**src/rtl/ov7670_pattern_gen_if.sv**
```systemverilog
// ov7670_pattern_gen_if: emulated OV7670 parallel video bus
// ov_pclk  : pixel clock (half the generator clock)
// ov_vsync : frame sync, active-high
// ov_href  : line valid, active-high
// ov_d     : RGB565 byte stream, high byte first
interface ov7670_pattern_gen_if;
    logic       ov_pclk;
    logic       ov_vsync;
    logic       ov_href;
    logic [7:0] ov_d;
    modport master (output ov_pclk, ov_vsync, ov_href, ov_d);
    modport slave (input ov_pclk, ov_vsync, ov_href, ov_d);
endinterface

```
**src/rtl/ov7670_pattern_gen.sv**
```systemverilog
// ov7670_pattern_gen: OV7670-style RGB565 test-pattern source
// clk25/reset : clock and synchronous active-high reset
// enable      : frame generation request, sampled at frame boundaries
// mode        : 0 colour bars, 1 ramp, 2 solid, 3 checker (latched per frame)
// solid_rgb   : RGB565 colour for mode 2 (latched per frame)
// frame_done  : one-cycle pulse as the last byte period of a frame ends
// ov          : sensor bus (pclk, vsync, href, d)
module ov7670_pattern_gen #(
    parameter int H_PIX       = 320,
    parameter int V_LINES     = 240,
    parameter int H_BLANK     = 144,
    parameter int VSYNC_LINES = 3,
    parameter int V_BACK      = 17,
    parameter int V_FRONT     = 10
) (
    input  logic                        clk25,
    input  logic                        reset,
    input  logic                        enable,
    input  logic [1:0]                  mode,
    input  logic [15:0]                 solid_rgb,
    output logic                        frame_done,
    ov7670_pattern_gen_if.master        ov
);
    localparam int H_TOT = 2 * H_PIX + H_BLANK;
    localparam int HW    = $clog2(H_TOT);
    localparam int V_A   = VSYNC_LINES > V_BACK ? VSYNC_LINES : V_BACK;
    localparam int V_B   = V_LINES > V_FRONT ? V_LINES : V_FRONT;
    localparam int LW    = $clog2((V_A > V_B ? V_A : V_B) + 1);
    localparam int BAR_W = H_PIX >= 8 ? H_PIX / 8 : 1;
    // index 0 is the leftmost bar
    localparam logic [7:0][15:0] BARS = {16'h0000, 16'h001F, 16'hF800, 16'hF81F,
                                         16'h07E0, 16'h07FF, 16'hFFE0, 16'hFFFF};

    typedef enum logic [2:0] {IDLE, VSYNC, VBACK, ACTIVE, VFRONT} state_t;

    state_t          state, state_next;
    logic            phase;
    logic [HW-1:0]   hcnt, x, bar_i;
    logic [LW-1:0]   line, last_line;
    logic [7:0]      frame_cnt;
    logic [1:0]      mode_q;
    logic [15:0]     rgb_q, pix;
    logic [2:0]      bar;
    logic            line_end, seg_end, start, href;

    // phase=1 marks the second half of a byte period; all counters and
    // outputs move on the edge that ends it, so pclk falls as data changes
    always_comb begin
        last_line  = state == VSYNC  ? LW'(VSYNC_LINES - 1) :
                     state == VBACK  ? LW'(V_BACK - 1) :
                     state == ACTIVE ? LW'(V_LINES - 1) : LW'(V_FRONT - 1);
        line_end   = hcnt == HW'(H_TOT - 1);
        seg_end    = line_end && line == last_line;
        state_next = !phase          ? state :
                     state == IDLE   ? (enable ? VSYNC : IDLE) :
                     !seg_end        ? state :
                     state == VSYNC  ? VBACK :
                     state == VBACK  ? ACTIVE :
                     state == ACTIVE ? VFRONT : (enable ? VSYNC : IDLE);
        start      = phase && state != VSYNC && state_next == VSYNC;
        frame_done = phase && state == VFRONT && seg_end && !reset;
    end

    always_ff @(posedge clk25)
        if (reset)
            state <= IDLE;
        else
            state <= state_next;

    always_ff @(posedge clk25) begin
        if (reset) begin
            phase     <= 1'b0;
            hcnt      <= '0;
            line      <= '0;
            frame_cnt <= '0;
            mode_q    <= '0;
            rgb_q     <= '0;
        end else begin
            phase <= ~phase;
            if (phase && state != IDLE) begin
                hcnt <= line_end ? '0 : hcnt + 1'b1;
                line <= seg_end ? '0 : line_end ? line + 1'b1 : line;
            end
            if (start) begin
                mode_q <= mode;
                rgb_q  <= solid_rgb;
            end
            if (frame_done)
                frame_cnt <= frame_cnt + 1'b1;
        end
    end

    // in ACTIVE the line counter is the active-line index y
    always_comb begin
        x     = hcnt >> 1;
        bar_i = x / HW'(BAR_W);
        bar   = bar_i > HW'(7) ? 3'd7 : bar_i[2:0];
        href  = state == ACTIVE && hcnt < HW'(2 * H_PIX);
        pix   = mode_q == 2'd0 ? BARS[bar] :
                mode_q == 2'd1 ? {5'(x >> 4), 6'(x >> 2), 5'(line >> 3)} :
                mode_q == 2'd2 ? rgb_q :
                (1'(x >> 4) ^ 1'(line >> 4) ^ 1'(frame_cnt)) ? 16'hFFFF : 16'h0000;
    end

    assign ov.ov_pclk  = phase;
    assign ov.ov_vsync = state == VSYNC;
    assign ov.ov_href  = href;
    assign ov.ov_d     = !href ? 8'h00 : hcnt[0] ? pix[7:0] : pix[15:8];
endmodule

```
**src/flat_wrapper.sv**
```systemverilog
// flat-port wrapper written by rule: the top's interface ports become plain ports
module ov7670_pattern_gen_flat 
#(
    parameter int H_PIX       = 320,
    parameter int V_LINES     = 240,
    parameter int H_BLANK     = 144,
    parameter int VSYNC_LINES = 3,
    parameter int V_BACK      = 17,
    parameter int V_FRONT     = 10
)
  (clk25, reset, enable, mode, solid_rgb, frame_done, ov_ov_pclk, ov_ov_vsync, ov_ov_href, ov_ov_d);
  ov7670_pattern_gen_if ov_i ();
  input  logic clk25;
  input  logic reset;
  input  logic enable;
  input  logic [1:0] mode;
  input  logic [15:0] solid_rgb;
  output logic frame_done;
  output wire logic [$bits(ov_i.ov_pclk)-1:0] ov_ov_pclk;
  output wire logic [$bits(ov_i.ov_vsync)-1:0] ov_ov_vsync;
  output wire logic [$bits(ov_i.ov_href)-1:0] ov_ov_href;
  output wire logic [$bits(ov_i.ov_d)-1:0] ov_ov_d;
  assign ov_ov_pclk = ov_i.ov_pclk;
  assign ov_ov_vsync = ov_i.ov_vsync;
  assign ov_ov_href = ov_i.ov_href;
  assign ov_ov_d = ov_i.ov_d;
  ov7670_pattern_gen #(.H_PIX(H_PIX), .V_LINES(V_LINES), .H_BLANK(H_BLANK), .VSYNC_LINES(VSYNC_LINES), .V_BACK(V_BACK), .V_FRONT(V_FRONT)) u_core (.clk25(clk25), .reset(reset), .enable(enable), .mode(mode), .solid_rgb(solid_rgb), .frame_done(frame_done), .ov(ov_i));
endmodule
```
**config.mk**
```make
export PLATFORM = asap7
export DESIGN_NAME = ov7670_pattern_gen_flat
export DESIGN_NICKNAME = d
export VERILOG_FILES = /design/src/rtl/ov7670_pattern_gen_if.sv /design/src/rtl/ov7670_pattern_gen.sv /design/src/flat_wrapper.sv
export SDC_FILE = /design/constraint.sdc
export NUM_CORES = 1
export LEC_CHECK = 0
export BUFFER_PORTS_ARGS = -buffer_cell BUFx4_ASAP7_75t_R
export CORE_MARGIN = 3
export CORE_UTILIZATION = 28
export CORNER = WC
export CTS_CLUSTER_SIZE = 28
export DETAILED_ROUTE_END_ITERATION = 10
export GPL_ROUTABILITY_DRIVEN = 0
export PLACE_DENSITY = 0.56
export SLEW_MARGIN = 20
export SYNTH_ARGS = -nofsm -noshare
export SYNTH_HDL_FRONTEND = slang
export SYNTH_SLANG_ARGS = --single-unit
```
**constraint.sdc**
```tcl
# times in ps, capacitances in fF
create_clock -name clk25 -period 990 [get_ports clk25]
set_input_delay 198 -clock clk25 [delete_from_list [all_inputs] [get_ports clk25]]
set_output_delay 198 -clock clk25 [all_outputs]
set_load 3 [all_outputs]
```
==> metrics.txt, run 1 <==
# TYPE chip_impl_metric gauge
chip_impl_info{name="outcome",value="finished clean"} 1
chip_impl_metric{name="critical_path_cell_count",unit=""} 7
chip_impl_metric{name="via_per_inst",unit=""} 6.747
chip_impl_metric{name="yosys_synthesis_warning_count",unit=""} 1
chip_impl_metric{name="max_slew_margin",unit="%"} 30.64
chip_impl_metric{name="worst_reg_to_reg_path_cell_count",unit=""} 6
chip_impl_metric{name="drt_first_pass_iters",unit=""} 4
chip_impl_metric{name="maximum_number_of_pins_on_one_net_before_global_route_repair",unit=""} 33
chip_impl_metric{name="route.vias.total",unit=""} 2908
chip_impl_info{name="ys_dominant_reg_cell",value="DFFHQNx1_ASAP7_75t_R"} 1
chip_impl_metric{name="ff_latch_area",unit="µm²"} 11.96
chip_impl_metric{name="fillCellCount",unit=""} 686
chip_impl_metric{name="drt-m2-wl",unit="µm"} 334
chip_impl_metric{name="power_leakage",unit="nW"} 600.4
chip_impl_metric{name="clk_pin_slew",unit="ps"} 40
chip_impl_metric{name="design.portCount",unit=""} 33
chip_impl_metric{name="power_density",unit="nW/µm²"} 1965
chip_impl_metric{name="totalPowerFinal",unit="mW"} 0.08873
chip_impl_info{name="worst_r2r_endpoint",value="u_core.rgb_q[3]$_SDFFE_PP0P_"} 1
chip_impl_info{name="crit_path_end_kind",value="output pin"} 1
chip_impl_metric{name="post-synth-top-area-fraction",unit="%"} 27.94
chip_impl_metric{name="finalNetCount",unit=""} 363
chip_impl_metric{name="cts-resized-gates",unit=""} 0
chip_impl_info{name="cts_tree",value="built"} 1
chip_impl_metric{name="m4WireLength",unit="µm"} 80
chip_impl_info{name="min_path_type",value="reg2reg"} 1
chip_impl_metric{name="ant_nets",unit=""} 0
chip_impl_info{name="critPathCapture",value="ov_ov_d[4]"} 1
chip_impl_info{name="cp_cell_sequence",value="INVx1, OA211x2, OA21x2, OA21x2, OR4x1, OA211x2, BUFx4"} 1
chip_impl_metric{name="clock.fmax",unit="GHz"} 1.235
chip_impl_metric{name="core_area",unit="µm²"} 146.3
chip_impl_metric{name="die_ar",unit="µm²"} 337.2
chip_impl_metric{name="grt_pass1_vias",unit=""} 2717
chip_impl_metric{name="combined_area_of_the_multi_input_logic_cells",unit="µm²"} 24.57
chip_impl_metric{name="h-tree-depth",unit=""} 2
chip_impl_metric{name="post_route_cells_drive_above_1_share",unit="%"} 34.69
chip_impl_metric{name="worst_ir_drop_vdd",unit="V"} 0.0004986
chip_impl_metric{name="cts.sinks",unit=""} 41
chip_impl_metric{name="final-hold-violation-count",unit=""} 0
chip_impl_metric{name="drv.max_cap_violation_count",unit=""} 0
chip_impl_metric{name="detailedPlacementHpwl",unit="µm"} 693.2
chip_impl_metric{name="path_max_fanout",unit=""} 11
chip_impl_metric{name="dieWidth",unit="µm"} 18.36
chip_impl_metric{name="synthesis.area_per_instance",unit="µm²"} 0.1230
chip_impl_metric{name="worstPathRequired",unit="ps"} 792
chip_impl_metric{name="synth.net_count",unit=""} 369
chip_impl_metric{name="postSynthCellCount",unit=""} 348
chip_impl_metric{name="slew_violations",unit=""} 0
chip_impl_metric{name="r2r_slack",unit="ps"} 413
chip_impl_metric{name="tritoncts.num_buffers",unit=""} 5
chip_impl_metric{name="clock_skew",unit="ps"} 5.826
chip_impl_metric{name="final.period_utilization",unit="%"} 81.79
chip_impl_metric{name="drc",unit=""} 0
chip_impl_info{name="r2r-start",value="u_core.hcnt[6]$_SDFFE_PP0P_"} 1
chip_impl_info{name="cts_root_buffer",value="BUFx4_ASAP7_75t_R"} 1
chip_impl_info{name="unrepaired_setup_endpoints_after_global_routing",value="false"} 1
chip_impl_metric{name="critical_path.n_buffers_inverters",unit=""} 2
chip_impl_metric{name="postSynthRegisterBits",unit=""} 41
chip_impl_info{name="synth_top_cell_by_area",value="DFFHQNx1_ASAP7_75t_R"} 1
chip_impl_metric{name="grt_first_pass_wirelength",unit="mm"} 1.410
chip_impl_metric{name="wirelength",unit="µm"} 894
chip_impl_metric{name="m3WireLength",unit="µm"} 450
chip_impl_metric{name="first_iter_violations",unit=""} 98
chip_impl_metric{name="clk_path_buf_depth",unit=""} 2
chip_impl_metric{name="synthesis.area",unit="µm²"} 42.79
chip_impl_metric{name="arrival_time_worst_endpoint",unit="ps"} 612
chip_impl_metric{name="timing.final.setup_violations",unit=""} 0
chip_impl_metric{name="worst_path_largest_cell_delay",unit="ps"} 135
chip_impl_info{name="path_delay_family",value="compound AO/OA/AOI/OAI gates"} 1
chip_impl_metric{name="die_h",unit="µm"} 18.36
chip_impl_info{name="synthTopCellsByArea",value="DFFHQNx1_ASAP7_75t_R 28%, OA211x2_ASAP7_75t_R 7.6%, AO21x1_ASAP7_75t_R 5.9%, BUFx6f_ASAP7_75t_R 4.8%, BUFx2_ASAP7_75t_R 4.6%"} 1
chip_impl_metric{name="ys_seq_area_share",unit="%"} 27.94
chip_impl_metric{name="globalRoute.totalOverflow",unit=""} 0
chip_impl_metric{name="antennaDiodeCount",unit=""} 0
chip_impl_metric{name="final.setup.tns",unit="ps"} 0
chip_impl_metric{name="synth_cell_type_count",unit=""} 42
chip_impl_metric{name="floorplan.initialDensity",unit="%"} 29.26
chip_impl_info{name="critPathLaunchType",value="flop"} 1
chip_impl_metric{name="period_needed",unit="ps"} 809.7
chip_impl_metric{name="worst_skew_pair.late_latency",unit="ps"} 84
chip_impl_metric{name="grt_usage",unit="%"} 3.168
chip_impl_metric{name="floorplan.rows",unit=""} 44
chip_impl_metric{name="timing_worst_slew_pin_value",unit="ps"} 222.0
chip_impl_metric{name="ys_async_sr_fraction",unit="%"} 0
chip_impl_info{name="crit_path_start",value="u_core.hcnt[8]$_SDFFE_PP0P_"} 1
chip_impl_metric{name="drt-wirelength-per-cell",unit="µm"} 2.074
chip_impl_info{name="worst-setup-path-type",value="reg2out"} 1
chip_impl_metric{name="numPortBuffers",unit=""} 32
chip_impl_info{name="critical-path-slowest-cell",value="DFFHQNx1_ASAP7_75t_R"} 1
chip_impl_metric{name="cts-hold-fix-buffers",unit=""} 0
chip_impl_metric{name="syn_to_layout_area_delta",unit="%"} 5.520
chip_impl_metric{name="post-cts-setup-buffer-count",unit=""} 0
## per-stage QoR
stage	worst slack (ps)	hold WS [ps]	util [%]	std cells	instance area, µm²
3_3_place_gp	291.5	101.5	30.10	423	44.03
3_5_place_dp	284.3	101.2	30.10	423	44.03
4_1_cts	183.5	102.4	30.87	431	45.15
2_1_floorplan	365.1	97.02	-	348	42.79
5_1_grt	157.1	106.6	30.87	431	45.15
6_report	180.3	101.6	30.87	431	45.15
## logic make-up after synthesis
logic type             share of synthesized area, %
AO/OA/AOI/OAI                                 25.28
XOR/XNOR                                      3.850
buffers and inverters                         14.65
flip-flops                                    27.94
AND/OR/NAND/NOR                               28.28
## layer usage
| metal | vias up | part of all wire (%) | global-route usage [%] |
|---|---|---|---|
| M1 | 1196 | - | - |
| M7 | - | 0 | 0 |
| M6 | 0 | 0 | 0 |
| M4 | 28 | 8.9 | 1.451 |
| M3 | 97 | 50 | 6.489 |
| M5 | 0 | 3.1 | 1.018 |
| M2 | 1587 | 37 | 6.382 |
## final cells by class
class / count / area share, %
multi-input cells: 226 / 54.41
clock buffers: 6 / 2.099
flip-flops and latches: 41 / 26.48
well taps: 88 / 5.683
inverters: 34 / 3.390
repair buffers: 34 / 7.556
clock inverters: 2 / 0.3875
## Yosys cell counts (5+ instances only)
master / number
BUFx6f_ASAP7_75t_R: 14
OR4x1_ASAP7_75t_R: 8
NAND2x1_ASAP7_75t_R: 22
OA21x2_ASAP7_75t_R: 5
BUFx2_ASAP7_75t_R: 27
OA211x2_ASAP7_75t_R: 28
AND4x1_ASAP7_75t_R: 8
AND3x1_ASAP7_75t_R: 21
OAI22x1_ASAP7_75t_R: 8
INVx1_ASAP7_75t_R: 31
AO21x1_ASAP7_75t_R: 29
AND2x2_ASAP7_75t_R: 6
NOR2x1_ASAP7_75t_R: 10
OA22x2_ASAP7_75t_R: 6
OR3x1_ASAP7_75t_R: 17
OAI21x1_ASAP7_75t_R: 6
AND5x1_ASAP7_75t_R: 5
DFFHQNx1_ASAP7_75t_R: 41
OR2x2_ASAP7_75t_R: 14
## worst min-delay path by stage
stage / cells past startpoint / slack, ps / to / start
after floorplan: 2 / 97 / u_core.hcnt[1]$_SDFFE_PP0P_ / u_core.hcnt[1]$_SDFFE_PP0P_
after global routing: 2 / 107 / u_core.hcnt[1]$_SDFFE_PP0P_ / u_core.hcnt[1]$_SDFFE_PP0P_
final: 2 / 102 / u_core.hcnt[1]$_SDFFE_PP0P_ / u_core.hcnt[1]$_SDFFE_PP0P_
after detailed placement: 2 / 101 / u_core.hcnt[1]$_SDFFE_PP0P_ / u_core.hcnt[1]$_SDFFE_PP0P_
after global placement: 2 / 101 / u_core.hcnt[1]$_SDFFE_PP0P_ / u_core.hcnt[1]$_SDFFE_PP0P_
after CTS: 2 / 102 / u_core.hcnt[1]$_SDFFE_PP0P_ / u_core.hcnt[1]$_SDFFE_PP0P_
## cell usage in the layout, fill, tap and decap left out, types with 2 or more instances in the layout
cell                  Yosys  layout
XOR2x2_ASAP7_75t_R        3       3
AO21x1_ASAP7_75t_R       29      29
AND3x1_ASAP7_75t_R       21      21
OA21x2_ASAP7_75t_R        5       5
BUFx2_ASAP7_75t_R        27       2
BUFx4_ASAP7_75t_R         0      37
OR3x1_ASAP7_75t_R        17      17
OA211x2_ASAP7_75t_R      28      28
AND5x1_ASAP7_75t_R        5       5
AND3x2_ASAP7_75t_R        2       2
NAND2x1_ASAP7_75t_R      22      22
OR4x1_ASAP7_75t_R         8       8
XNOR2x1_ASAP7_75t_R       2       2
AND2x2_ASAP7_75t_R        6       6
OR5x1_ASAP7_75t_R         3       3
OAI22x1_ASAP7_75t_R       8       8
NOR3x1_ASAP7_75t_R        2       2
DFFHQNx1_ASAP7_75t_R     41      41
XNOR2x2_ASAP7_75t_R       4       4
AOI221x1_ASAP7_75t_R      3       3
NOR2x1_ASAP7_75t_R       10      10
INVx2_ASAP7_75t_R         3       3
INVx1_ASAP7_75t_R        31      31
OA22x2_ASAP7_75t_R        6       6
OR2x2_ASAP7_75t_R        14      14
AOI21x1_ASAP7_75t_R       3       3
AND4x1_ASAP7_75t_R        8       8
OAI21x1_ASAP7_75t_R       6       6
## report_power, final
part | total (mW) | switching (mW) | internal, mW
Sequential | 0.0433 | 0.00222 | 0.0410
Clock | 0.0300 | 0.0140 | 0.0159
Combinational | 0.0154 | 0.00721 | 0.00776
## registers in the layout, indices dropped and copies added (netlist names)
register,count
u_core.line,8
u_core.state,3
u_core.mode_q,2
u_core.frame_cnt,1
u_core.rgb_q,16
u_core.hcnt,10
u_core.ov.ov_pclk,1
## worst reg2reg max path, stage by stage, from the launching register on
cell and delay [ps]:
DFFHQNx1_ASAP7_75t_R 158, INVx2_ASAP7_75t_R 48, OR5x1_ASAP7_75t_R 119, NOR3x2_ASAP7_75t_R 41
NAND3x2_ASAP7_75t_R 51, NAND2x2_ASAP7_75t_R 79, OA211x2_ASAP7_75t_R 60
Note: power is estimated with default switching activity, not from simulation.
==> run 2, diff against run 1 <==
PLACE_DENSITY = 0.57   (was 0.56)
clock period = 718 ps   (was 990 ps; I/O delays follow)
==> run 2 against run 1 <==
  * Design area grew 1.2%
  * Utilization grew 0.37 points
  * Count of clock-buffer cells in the layout grew 2
  * Sequential share of layout area shrank 0.28 points
  * First-iteration DRC count shrank 11%
  * Sequential cell count is the same
  * Worst hold slack lost 6.3 ps
  * Cell count grew 2.1%
  * Routed wire length grew 1.3%
  * Clock skew grew 0.43 ps
  * Total power grew 34%
  * Via count grew 3.6%
==> metrics.txt, run 2 (synthesized netlist as in run 1, its figures left out) <==
# TYPE chip_impl_metric gauge
chip_impl_info{name="final_cell_mix",value="40 x DFFHQNx1_ASAP7_75t_R, 37 x BUFx4_ASAP7_75t_R, 31 x INVx1_ASAP7_75t_R"} 1
chip_impl_info{name="outcome",value="finished clean"} 1
chip_impl_metric{name="m4WireLength",unit="µm"} 95
chip_impl_metric{name="path_max_fanout",unit=""} 11
chip_impl_metric{name="post-cts-setup-buffer-count",unit=""} 0
chip_impl_info{name="timing.hold.worst.start",value="reset"} 1
chip_impl_info{name="unrepaired_setup_endpoints_after_global_routing",value="false"} 1
chip_impl_metric{name="cts.sinks",unit=""} 41
chip_impl_metric{name="timing.final.setup_violations",unit=""} 0
chip_impl_metric{name="final.setup.tns",unit="ps"} 0
chip_impl_metric{name="globalRoute.totalOverflow",unit=""} 0
chip_impl_info{name="min_path_type",value="in2reg"} 1
chip_impl_metric{name="maximum_number_of_pins_on_one_net_before_global_route_repair",unit=""} 32
chip_impl_metric{name="grt_first_pass_wirelength",unit="mm"} 1.407
chip_impl_metric{name="floorplan.initialDensity",unit="%"} 29.26
chip_impl_metric{name="final.period_utilization",unit="%"} 95.24
chip_impl_metric{name="core_area",unit="µm²"} 146.3
chip_impl_metric{name="arrival_time_worst_endpoint",unit="ps"} 540
chip_impl_metric{name="timing_worst_slew_pin_value",unit="ps"} 191.0
chip_impl_metric{name="dp_slack",unit="ps"} 109.0
chip_impl_info{name="final_common_cell",value="DFFHQNx1_ASAP7_75t_R"} 1
chip_impl_metric{name="die_h",unit="µm"} 18.36
chip_impl_info{name="critPathLaunchType",value="flop"} 1
chip_impl_metric{name="tritoncts.num_buffers",unit=""} 5
chip_impl_info{name="crit_path_start",value="u_core.state[1]$_SDFF_PP0_"} 1
chip_impl_info{name="crit_path_end_kind",value="output pin"} 1
chip_impl_metric{name="h-tree-depth",unit=""} 2
chip_impl_metric{name="clock.fmax",unit="GHz"} 1.462
chip_impl_metric{name="dieWidth",unit="µm"} 18.36
chip_impl_metric{name="power.share.sequential",unit="%"} 49.8
chip_impl_metric{name="floorplan.rows",unit=""} 44
chip_impl_metric{name="r2r_slack",unit="ps"} 153
chip_impl_metric{name="final-hold-violation-count",unit=""} 0
chip_impl_info{name="largest-register",value="u_core.rgb_q"} 1
chip_impl_metric{name="grt_pass1_vias",unit=""} 2733
chip_impl_metric{name="ff_latch_area",unit="µm²"} 11.97
chip_impl_metric{name="fin_area",unit="µm²"} 45.69
chip_impl_metric{name="period_needed",unit="ps"} 683.8
chip_impl_metric{name="power.switching",unit="mW"} 0.03090
chip_impl_info{name="r2r-start",value="u_core.hcnt[5]$_SDFFE_PP0P_"} 1
chip_impl_info{name="cts_root_buffer",value="BUFx4_ASAP7_75t_R"} 1
chip_impl_metric{name="detailedPlacementHpwl",unit="µm"} 708.9
chip_impl_metric{name="drt-wirelength-per-cell",unit="µm"} 2.059
chip_impl_metric{name="design.portCount",unit=""} 33
chip_impl_metric{name="slew_violations",unit=""} 0
chip_impl_metric{name="drc",unit=""} 0
chip_impl_metric{name="largest_reg_flops",unit=""} 16
chip_impl_metric{name="drt_first_pass_iters",unit=""} 3
chip_impl_metric{name="wirelength",unit="µm"} 906
chip_impl_metric{name="sw_frac_of_total",unit="%"} 25.95
chip_impl_metric{name="route.vias.total",unit=""} 3012
chip_impl_metric{name="antennaDiodeCount",unit=""} 0
chip_impl_metric{name="power_leakage",unit="nW"} 610.6
chip_impl_metric{name="post_route_cells_drive_above_1_share",unit="%"} 36.65
chip_impl_metric{name="grt_usage",unit="%"} 3.170
chip_impl_metric{name="cell_internal_pwr",unit="mW"} 0.08754
chip_impl_metric{name="power_frac_comb",unit="%"} 18.4
chip_impl_metric{name="numPortBuffers",unit=""} 32
chip_impl_info{name="worst_r2r_endpoint",value="u_core.rgb_q[10]$_SDFFE_PP0P_"} 1
chip_impl_metric{name="via_per_inst",unit=""} 6.845
chip_impl_metric{name="drt-m2-wl",unit="µm"} 376
chip_impl_metric{name="postPlaceCellArea",unit="µm²"} 44.69
chip_impl_metric{name="ant_nets",unit=""} 0
chip_impl_info{name="cts_tree",value="built"} 1
chip_impl_metric{name="power_density",unit="nW/µm²"} 2605
chip_impl_info{name="critPathCapture",value="ov_ov_d[2]"} 1
chip_impl_metric{name="combined_area_of_the_multi_input_logic_cells",unit="µm²"} 24.57
chip_impl_metric{name="finalNetCount",unit=""} 372
chip_impl_metric{name="clkPwrFrac",unit="%"} 31.7
chip_impl_metric{name="m3WireLength",unit="µm"} 415
chip_impl_metric{name="clk_path_buf_depth",unit=""} 2
chip_impl_metric{name="totalPowerFinal",unit="mW"} 0.1191
chip_impl_metric{name="syn_to_layout_area_delta",unit="%"} 6.781
chip_impl_metric{name="clk_pin_slew",unit="ps"} 38
chip_impl_info{name="reg.largest.list",value="u_core.rgb_q (16), u_core.hcnt (10), u_core.line (8)"} 1
chip_impl_metric{name="first_iter_violations",unit=""} 87
chip_impl_metric{name="layout_setup_ws",unit="ps"} 34.15
chip_impl_metric{name="die_ar",unit="µm²"} 337.2
chip_impl_metric{name="cts-hold-fix-buffers",unit=""} 0
chip_impl_metric{name="cts-resized-gates",unit=""} 0
chip_impl_metric{name="worstPathRequired",unit="ps"} 574
chip_impl_info{name="worst-setup-path-type",value="reg2out"} 1
chip_impl_metric{name="final.hold.worst_slack",unit="ps"} 95.32
chip_impl_metric{name="clock_skew",unit="ps"} 6.258
chip_impl_metric{name="drv.max_cap_violation_count",unit=""} 0
chip_impl_metric{name="worst_reg_to_reg_path_cell_count",unit=""} 8
chip_impl_metric{name="worst_ir_drop_vdd",unit="V"} 0.0008686
chip_impl_metric{name="max_slew_margin",unit="%"} 40.31
chip_impl_metric{name="fillCellCount",unit=""} 692
chip_impl_metric{name="worst_skew_pair.late_latency",unit="ps"} 83
## run 2: power groups by stage
stage               logic [mW]  registers (mW)  clock network (mW)
CTS                     0.0221          0.0593              0.0384
global placement        0.0219          0.0615                   0
floorplan               0.0215          0.0608                   0
detailed placement      0.0220          0.0615                   0
global route            0.0231          0.0595              0.0404
finish                  0.0219          0.0593              0.0378
## run 2: through the flow
stage                     std cells  utilization [%]
after floorplan                 348                -
after global placement          432            30.55
after detailed placement        432            30.55
after CTS                       440            31.23
after global routing            440            31.24
final                           440            31.24
## run 2: worst max-delay path: stages (launching register included)
cell,delay (ps)
DFFHQNx1_ASAP7_75t_R,153
INVx2_ASAP7_75t_R,42
AND3x1_ASAP7_75t_R,49
NAND2x1_ASAP7_75t_R,49
INVx1_ASAP7_75t_R,43
OA211x2_ASAP7_75t_R,71
BUFx4_ASAP7_75t_R,47
## run 2: how the worst min path moves through the flow
| stage | endpoint | slack, ps | cells after the start |
|---|---|---|---|
| after floorplan | u_core.hcnt[1]$_SDFFE_PP0P_ | 97 | 2 |
| after global placement | u_core.hcnt[1]$_SDFFE_PP0P_ | 101 | 2 |
| after detailed placement | u_core.hcnt[1]$_SDFFE_PP0P_ | 102 | 2 |
| after CTS | u_core.hcnt[4]$_SDFFE_PP0P_ | 94 | 2 |
| after global routing | u_core.state[2]$_SDFF_PP0_ | 93 | 2 |
| final | u_core.state[2]$_SDFF_PP0_ | 95 | 2 |
## run 2: metal layers
metal	vias up	share of wire, %	GRT usage [%]
M1	1213	-	-
M2	1648	42	6.892
M3	131	46	5.974
M4	20	10	1.862
M5	0	2.1	0.7023
M6	0	0	0
M7	-	0	0
## run 2: layout make-up
cell class                 instances  share of cell area [%]
multi-input combinational        226                   53.77
sequential                        41                   26.20
tap                               88                   5.616
clock buffer                       8                   2.170
timing repair buffer              43                   8.902
inverter                          34                   3.350
==> run 3, diff against run 2 <==
ABC_AREA = 1   (was unset)
==> run 3 against run 2 <==
  * Design area rose by 20%
  * Routed wire length increased by 11%
  * Register-to-register slack got worse by 18 ps
  * Cell count grew 19%
  * Die area grew 9.2%
  * Utilization up 1.6 points
  * Worst setup slack got worse by 15 ps
  * Count of clock-buffer cells in the layout stayed put
  * Worst hold slack worse by 2.6 ps
  * Combinational power grew 33%
  * Non-clock buffer count rose by 5
  * Sequential share of layout area is 4.3 points lower
  * Largest power group unchanged
==> metrics.txt, run 3 <==
# TYPE chip_impl_metric gauge
chip_impl_metric{name="cell_internal_pwr",unit="mW"} 0.07772
chip_impl_metric{name="globalRoute.totalOverflow",unit=""} 0
chip_impl_metric{name="period_needed",unit="ps"} 698.6
chip_impl_metric{name="clock.fmax",unit="GHz"} 1.431
chip_impl_info{name="min_path_type",value="reg2reg"} 1
chip_impl_metric{name="tritoncts.num_buffers",unit=""} 5
chip_impl_metric{name="slew_violations",unit=""} 0
chip_impl_metric{name="post_route_cells_drive_above_1_share",unit="%"} 23.43
chip_impl_metric{name="floorplan.rows",unit=""} 47
chip_impl_metric{name="h-tree-depth",unit=""} 2
chip_impl_metric{name="cts.sinks",unit=""} 41
chip_impl_metric{name="post-synth-top-area-fraction",unit="%"} 24.55
chip_impl_metric{name="postSynthRegisterBits",unit=""} 41
chip_impl_metric{name="postSynthCellCount",unit=""} 393
chip_impl_metric{name="synthesis.area_per_instance",unit="µm²"} 0.1239
chip_impl_metric{name="drv.max_cap_violation_count",unit=""} 0
chip_impl_metric{name="final.period_utilization",unit="%"} 97.30
chip_impl_metric{name="power.switching",unit="mW"} 0.03723
chip_impl_metric{name="dieWidth",unit="µm"} 19.19
chip_impl_metric{name="route.vias.total",unit=""} 3336
chip_impl_metric{name="clk_pin_slew",unit="ps"} 36
chip_impl_metric{name="power_density",unit="nW/µm²"} 2114
chip_impl_metric{name="finalNetCount",unit=""} 451
chip_impl_info{name="worst-setup-path-type",value="reg2out"} 1
chip_impl_metric{name="core_area",unit="µm²"} 166.5
chip_impl_metric{name="largest_reg_flops",unit=""} 16
chip_impl_metric{name="clkPwrFrac",unit="%"} 25.9
chip_impl_metric{name="via_per_inst",unit=""} 6.354
chip_impl_metric{name="detailedPlacementHpwl",unit="µm"} 819.8
chip_impl_metric{name="grt_pass1_vias",unit=""} 3107
chip_impl_metric{name="antennaDiodeCount",unit=""} 0
chip_impl_metric{name="postPlaceCellArea",unit="µm²"} 52.98
chip_impl_metric{name="grt_first_pass_wirelength",unit="mm"} 1.584
chip_impl_info{name="yosysMostFrequentCell",value="INVx1_ASAP7_75t_R"} 1
chip_impl_info{name="critPathLaunchType",value="flop"} 1
chip_impl_metric{name="maximum_number_of_pins_on_one_net_before_global_route_repair",unit=""} 27
chip_impl_info{name="reg.largest.list",value="u_core.rgb_q (16), u_core.hcnt (10), u_core.line (8)"} 1
chip_impl_metric{name="layout_setup_ws",unit="ps"} 19.38
chip_impl_info{name="synthTopCellsByArea",value="DFFHQNx1_ASAP7_75t_R 25%, NAND3x1_ASAP7_75t_R 10%, AOI21x1_ASAP7_75t_R 9.6%, OAI21x1_ASAP7_75t_R 9.6%, NAND2x1_ASAP7_75t_R 6.3%"} 1
chip_impl_metric{name="wirelength",unit="mm"} 1.005
chip_impl_info{name="final_cell_mix",value="59 x INVx1_ASAP7_75t_R, 40 x OAI21x1_ASAP7_75t_R, 40 x AOI21x1_ASAP7_75t_R"} 1
chip_impl_metric{name="numPortBuffers",unit=""} 32
chip_impl_metric{name="stdcell_count",unit=""} 525
chip_impl_metric{name="power.share.sequential",unit="%"} 48.9
chip_impl_metric{name="drc",unit=""} 0
chip_impl_metric{name="final.setup.tns",unit="ps"} 0
chip_impl_metric{name="design.portCount",unit=""} 33
chip_impl_metric{name="synthesis.area",unit="µm²"} 48.70
chip_impl_metric{name="ant_nets",unit=""} 0
chip_impl_metric{name="yosys_synthesis_warning_count",unit=""} 1
chip_impl_metric{name="worst_skew_pair.late_latency",unit="ps"} 82
chip_impl_metric{name="first_iter_violations",unit=""} 49
chip_impl_metric{name="grt_usage",unit="%"} 3.308
chip_impl_metric{name="drt_first_pass_iters",unit=""} 4
chip_impl_info{name="synth_top_cell_by_area",value="DFFHQNx1_ASAP7_75t_R"} 1
chip_impl_metric{name="cts-hold-fix-buffers",unit=""} 0
chip_impl_info{name="cts_tree",value="built"} 1
chip_impl_metric{name="worstPathRequired",unit="ps"} 574
chip_impl_metric{name="timing_worst_slew_pin_value",unit="ps"} 193.7
chip_impl_metric{name="worst_ir_drop_vdd",unit="V"} 0.0008531
chip_impl_metric{name="final-hold-violation-count",unit=""} 0
chip_impl_metric{name="dp_slack",unit="ps"} 82.93
chip_impl_metric{name="placed_cells_incl_taps",unit=""} 508
chip_impl_metric{name="synth.net_count",unit=""} 414
chip_impl_metric{name="floorplan.initialDensity",unit="%"} 29.24
chip_impl_metric{name="clock_skew",unit="ps"} 5.402
chip_impl_info{name="crit_path_end_kind",value="output pin"} 1
chip_impl_metric{name="die_ar",unit="µm²"} 368.1
chip_impl_metric{name="fin_area",unit="µm²"} 54.68
chip_impl_metric{name="ys_async_sr_fraction",unit="%"} 0
chip_impl_metric{name="arrival_time_worst_endpoint",unit="ps"} 555
chip_impl_metric{name="power_leakage",unit="nW"} 653.3
chip_impl_info{name="cts_root_buffer",value="BUFx4_ASAP7_75t_R"} 1
chip_impl_metric{name="fillCellCount",unit=""} 794
chip_impl_metric{name="sw_frac_of_total",unit="%"} 32.21
chip_impl_metric{name="path_max_fanout",unit=""} 5
chip_impl_metric{name="max_slew_margin",unit="%"} 39.46
chip_impl_metric{name="synth_cell_type_count",unit=""} 35
chip_impl_metric{name="drt-wirelength-per-cell",unit="µm"} 1.914
chip_impl_info{name="outcome",value="finished clean"} 1
chip_impl_info{name="final_common_cell",value="INVx1_ASAP7_75t_R"} 1
chip_impl_info{name="ys_dominant_reg_cell",value="DFFHQNx1_ASAP7_75t_R"} 1
chip_impl_metric{name="power_frac_comb",unit="%"} 25.2
chip_impl_info{name="largest-register",value="u_core.rgb_q"} 1
chip_impl_info{name="yosys-top-cells-count",value="60 x INVx1_ASAP7_75t_R, 41 x DFFHQNx1_ASAP7_75t_R, 40 x AOI21x1_ASAP7_75t_R, 40 x OAI21x1_ASAP7_75t_R, 35 x NAND2x1_ASAP7_75t_R"} 1
chip_impl_metric{name="clk_path_buf_depth",unit=""} 2
chip_impl_metric{name="layout.core_utilization",unit="%"} 32.83
chip_impl_metric{name="die_h",unit="µm"} 19.19
chip_impl_metric{name="syn_to_layout_area_delta",unit="%"} 12.28
chip_impl_metric{name="ys_seq_area_share",unit="%"} 24.55
chip_impl_metric{name="timing.final.setup_violations",unit=""} 0
[run 3: changes by cell type in the layout (fill, tap and decap cells not counted), sizes merged, moves of 13 or more]
cell   previous run  this run
AOI21             3        40
OAI21             6        40
AO21             29        14
NAND3             1        34
NAND2            23        36
INV              34        68
OA211            28         1
OR2              14         0
NOR2             10        30
[run 3: worst paths after layout]
check | depth (start not counted) | to | start | slack, ps
worst max-delay path | 9 | ov_ov_d[3] | u_core.hcnt[9]$_SDFFE_PP0P_ | 19
worst min-delay path | 3 | u_core.rgb_q[7]$_SDFFE_PP0P_ | u_core.rgb_q[7]$_SDFFE_PP0P_ | 93
worst max register to register | 10 | u_core.rgb_q[10]$_SDFFE_PP0P_ | u_core.state[1]$_SDFF_PP0_ | 135
worst min register to register | 3 | u_core.rgb_q[7]$_SDFFE_PP0P_ | u_core.rgb_q[7]$_SDFFE_PP0P_ | 93
[run 3: worst max-delay path, cell delays in order, from the launching register on]
cell and delay [ps]:
DFFHQNx1_ASAP7_75t_R 99, BUFx2_ASAP7_75t_R 45, OR3x2_ASAP7_75t_R 69, OA211x2_ASAP7_75t_R 70, OAI21x1_ASAP7_75t_R 30, AOI21x1_ASAP7_75t_R 28
OAI21x1_ASAP7_75t_R 30, NAND2x2_ASAP7_75t_R 30, AOI21x1_ASAP7_75t_R 25, BUFx4_ASAP7_75t_R 45
[run 3: cells by family after synthesis]
| kind of cell | count (synthesis) | synth area share, % |
|---|---|---|
| simple gates | 144 | 33.20 |
| compound gates | 118 | 29.58 |
| buf+inv | 86 | 11.35 |
| flops | 41 | 24.55 |
| xor+xnor | 4 | 1.317 |
[run 3: what timing repair did]
action                                 in CTS  in global routing
endpoints found under the hold margin       0                  0
gates cloned                                0                  0
setup buffers                               2                  7
pin swaps                                   0                  1
setup endpoints to repair                   6                  9
gates resized for setup                     2                  5
[run 3: layer usage]
metal | vias up | wire, µm | share of wire [%] | GRT usage (%)
M1 | 1381 | - | - | -
M2 | 1822 | 398 | 40 | 7.042
M3 | 119 | 442 | 44 | 5.923
M4 | 14 | 136 | 14 | 2.371
M5 | 0 | 27 | 2.7 | 0.9101
M6 | 0 | 0 | 0 | 0
M7 | - | 0 | 0 | 0
[run 3: power by group through the flow]
| stage | clock network, mW | registers [mW] | logic [mW] |
|---|---|---|---|
| after CTS | 0.0307 | 0.0569 | 0.0288 |
| after detailed placement | 0 | 0.0591 | 0.0286 |
| after global placement | 0 | 0.0591 | 0.0285 |
| after floorplan | 0 | 0.0580 | 0.0258 |
| final | 0.0299 | 0.0565 | 0.0292 |
| after global routing | 0.0324 | 0.0565 | 0.0308 |
[run 3: area by class of cell]
type / count / area, µm² / share of cell area [%]
multi-input combinational: 266 / 31.30 / 57.25
sequential: 41 / 12.00 / 21.95
timing repair buffer: 48 / 4.622 / 8.453
inverter: 68 / 3.281 / 6.000
tap: 94 / 2.741 / 5.013
clock buffer: 8 / 0.7290 / 1.333
[run 3: per-stage QoR]
step / total power, mW / hold slack (ps)
floorplan: 0.08377 / 89.36
global placement: 0.08753 / 92.77
detailed placement: 0.08770 / 93.70
CTS: 0.1163 / 93.96
global route: 0.1197 / 99.33
finish: 0.1156 / 92.75
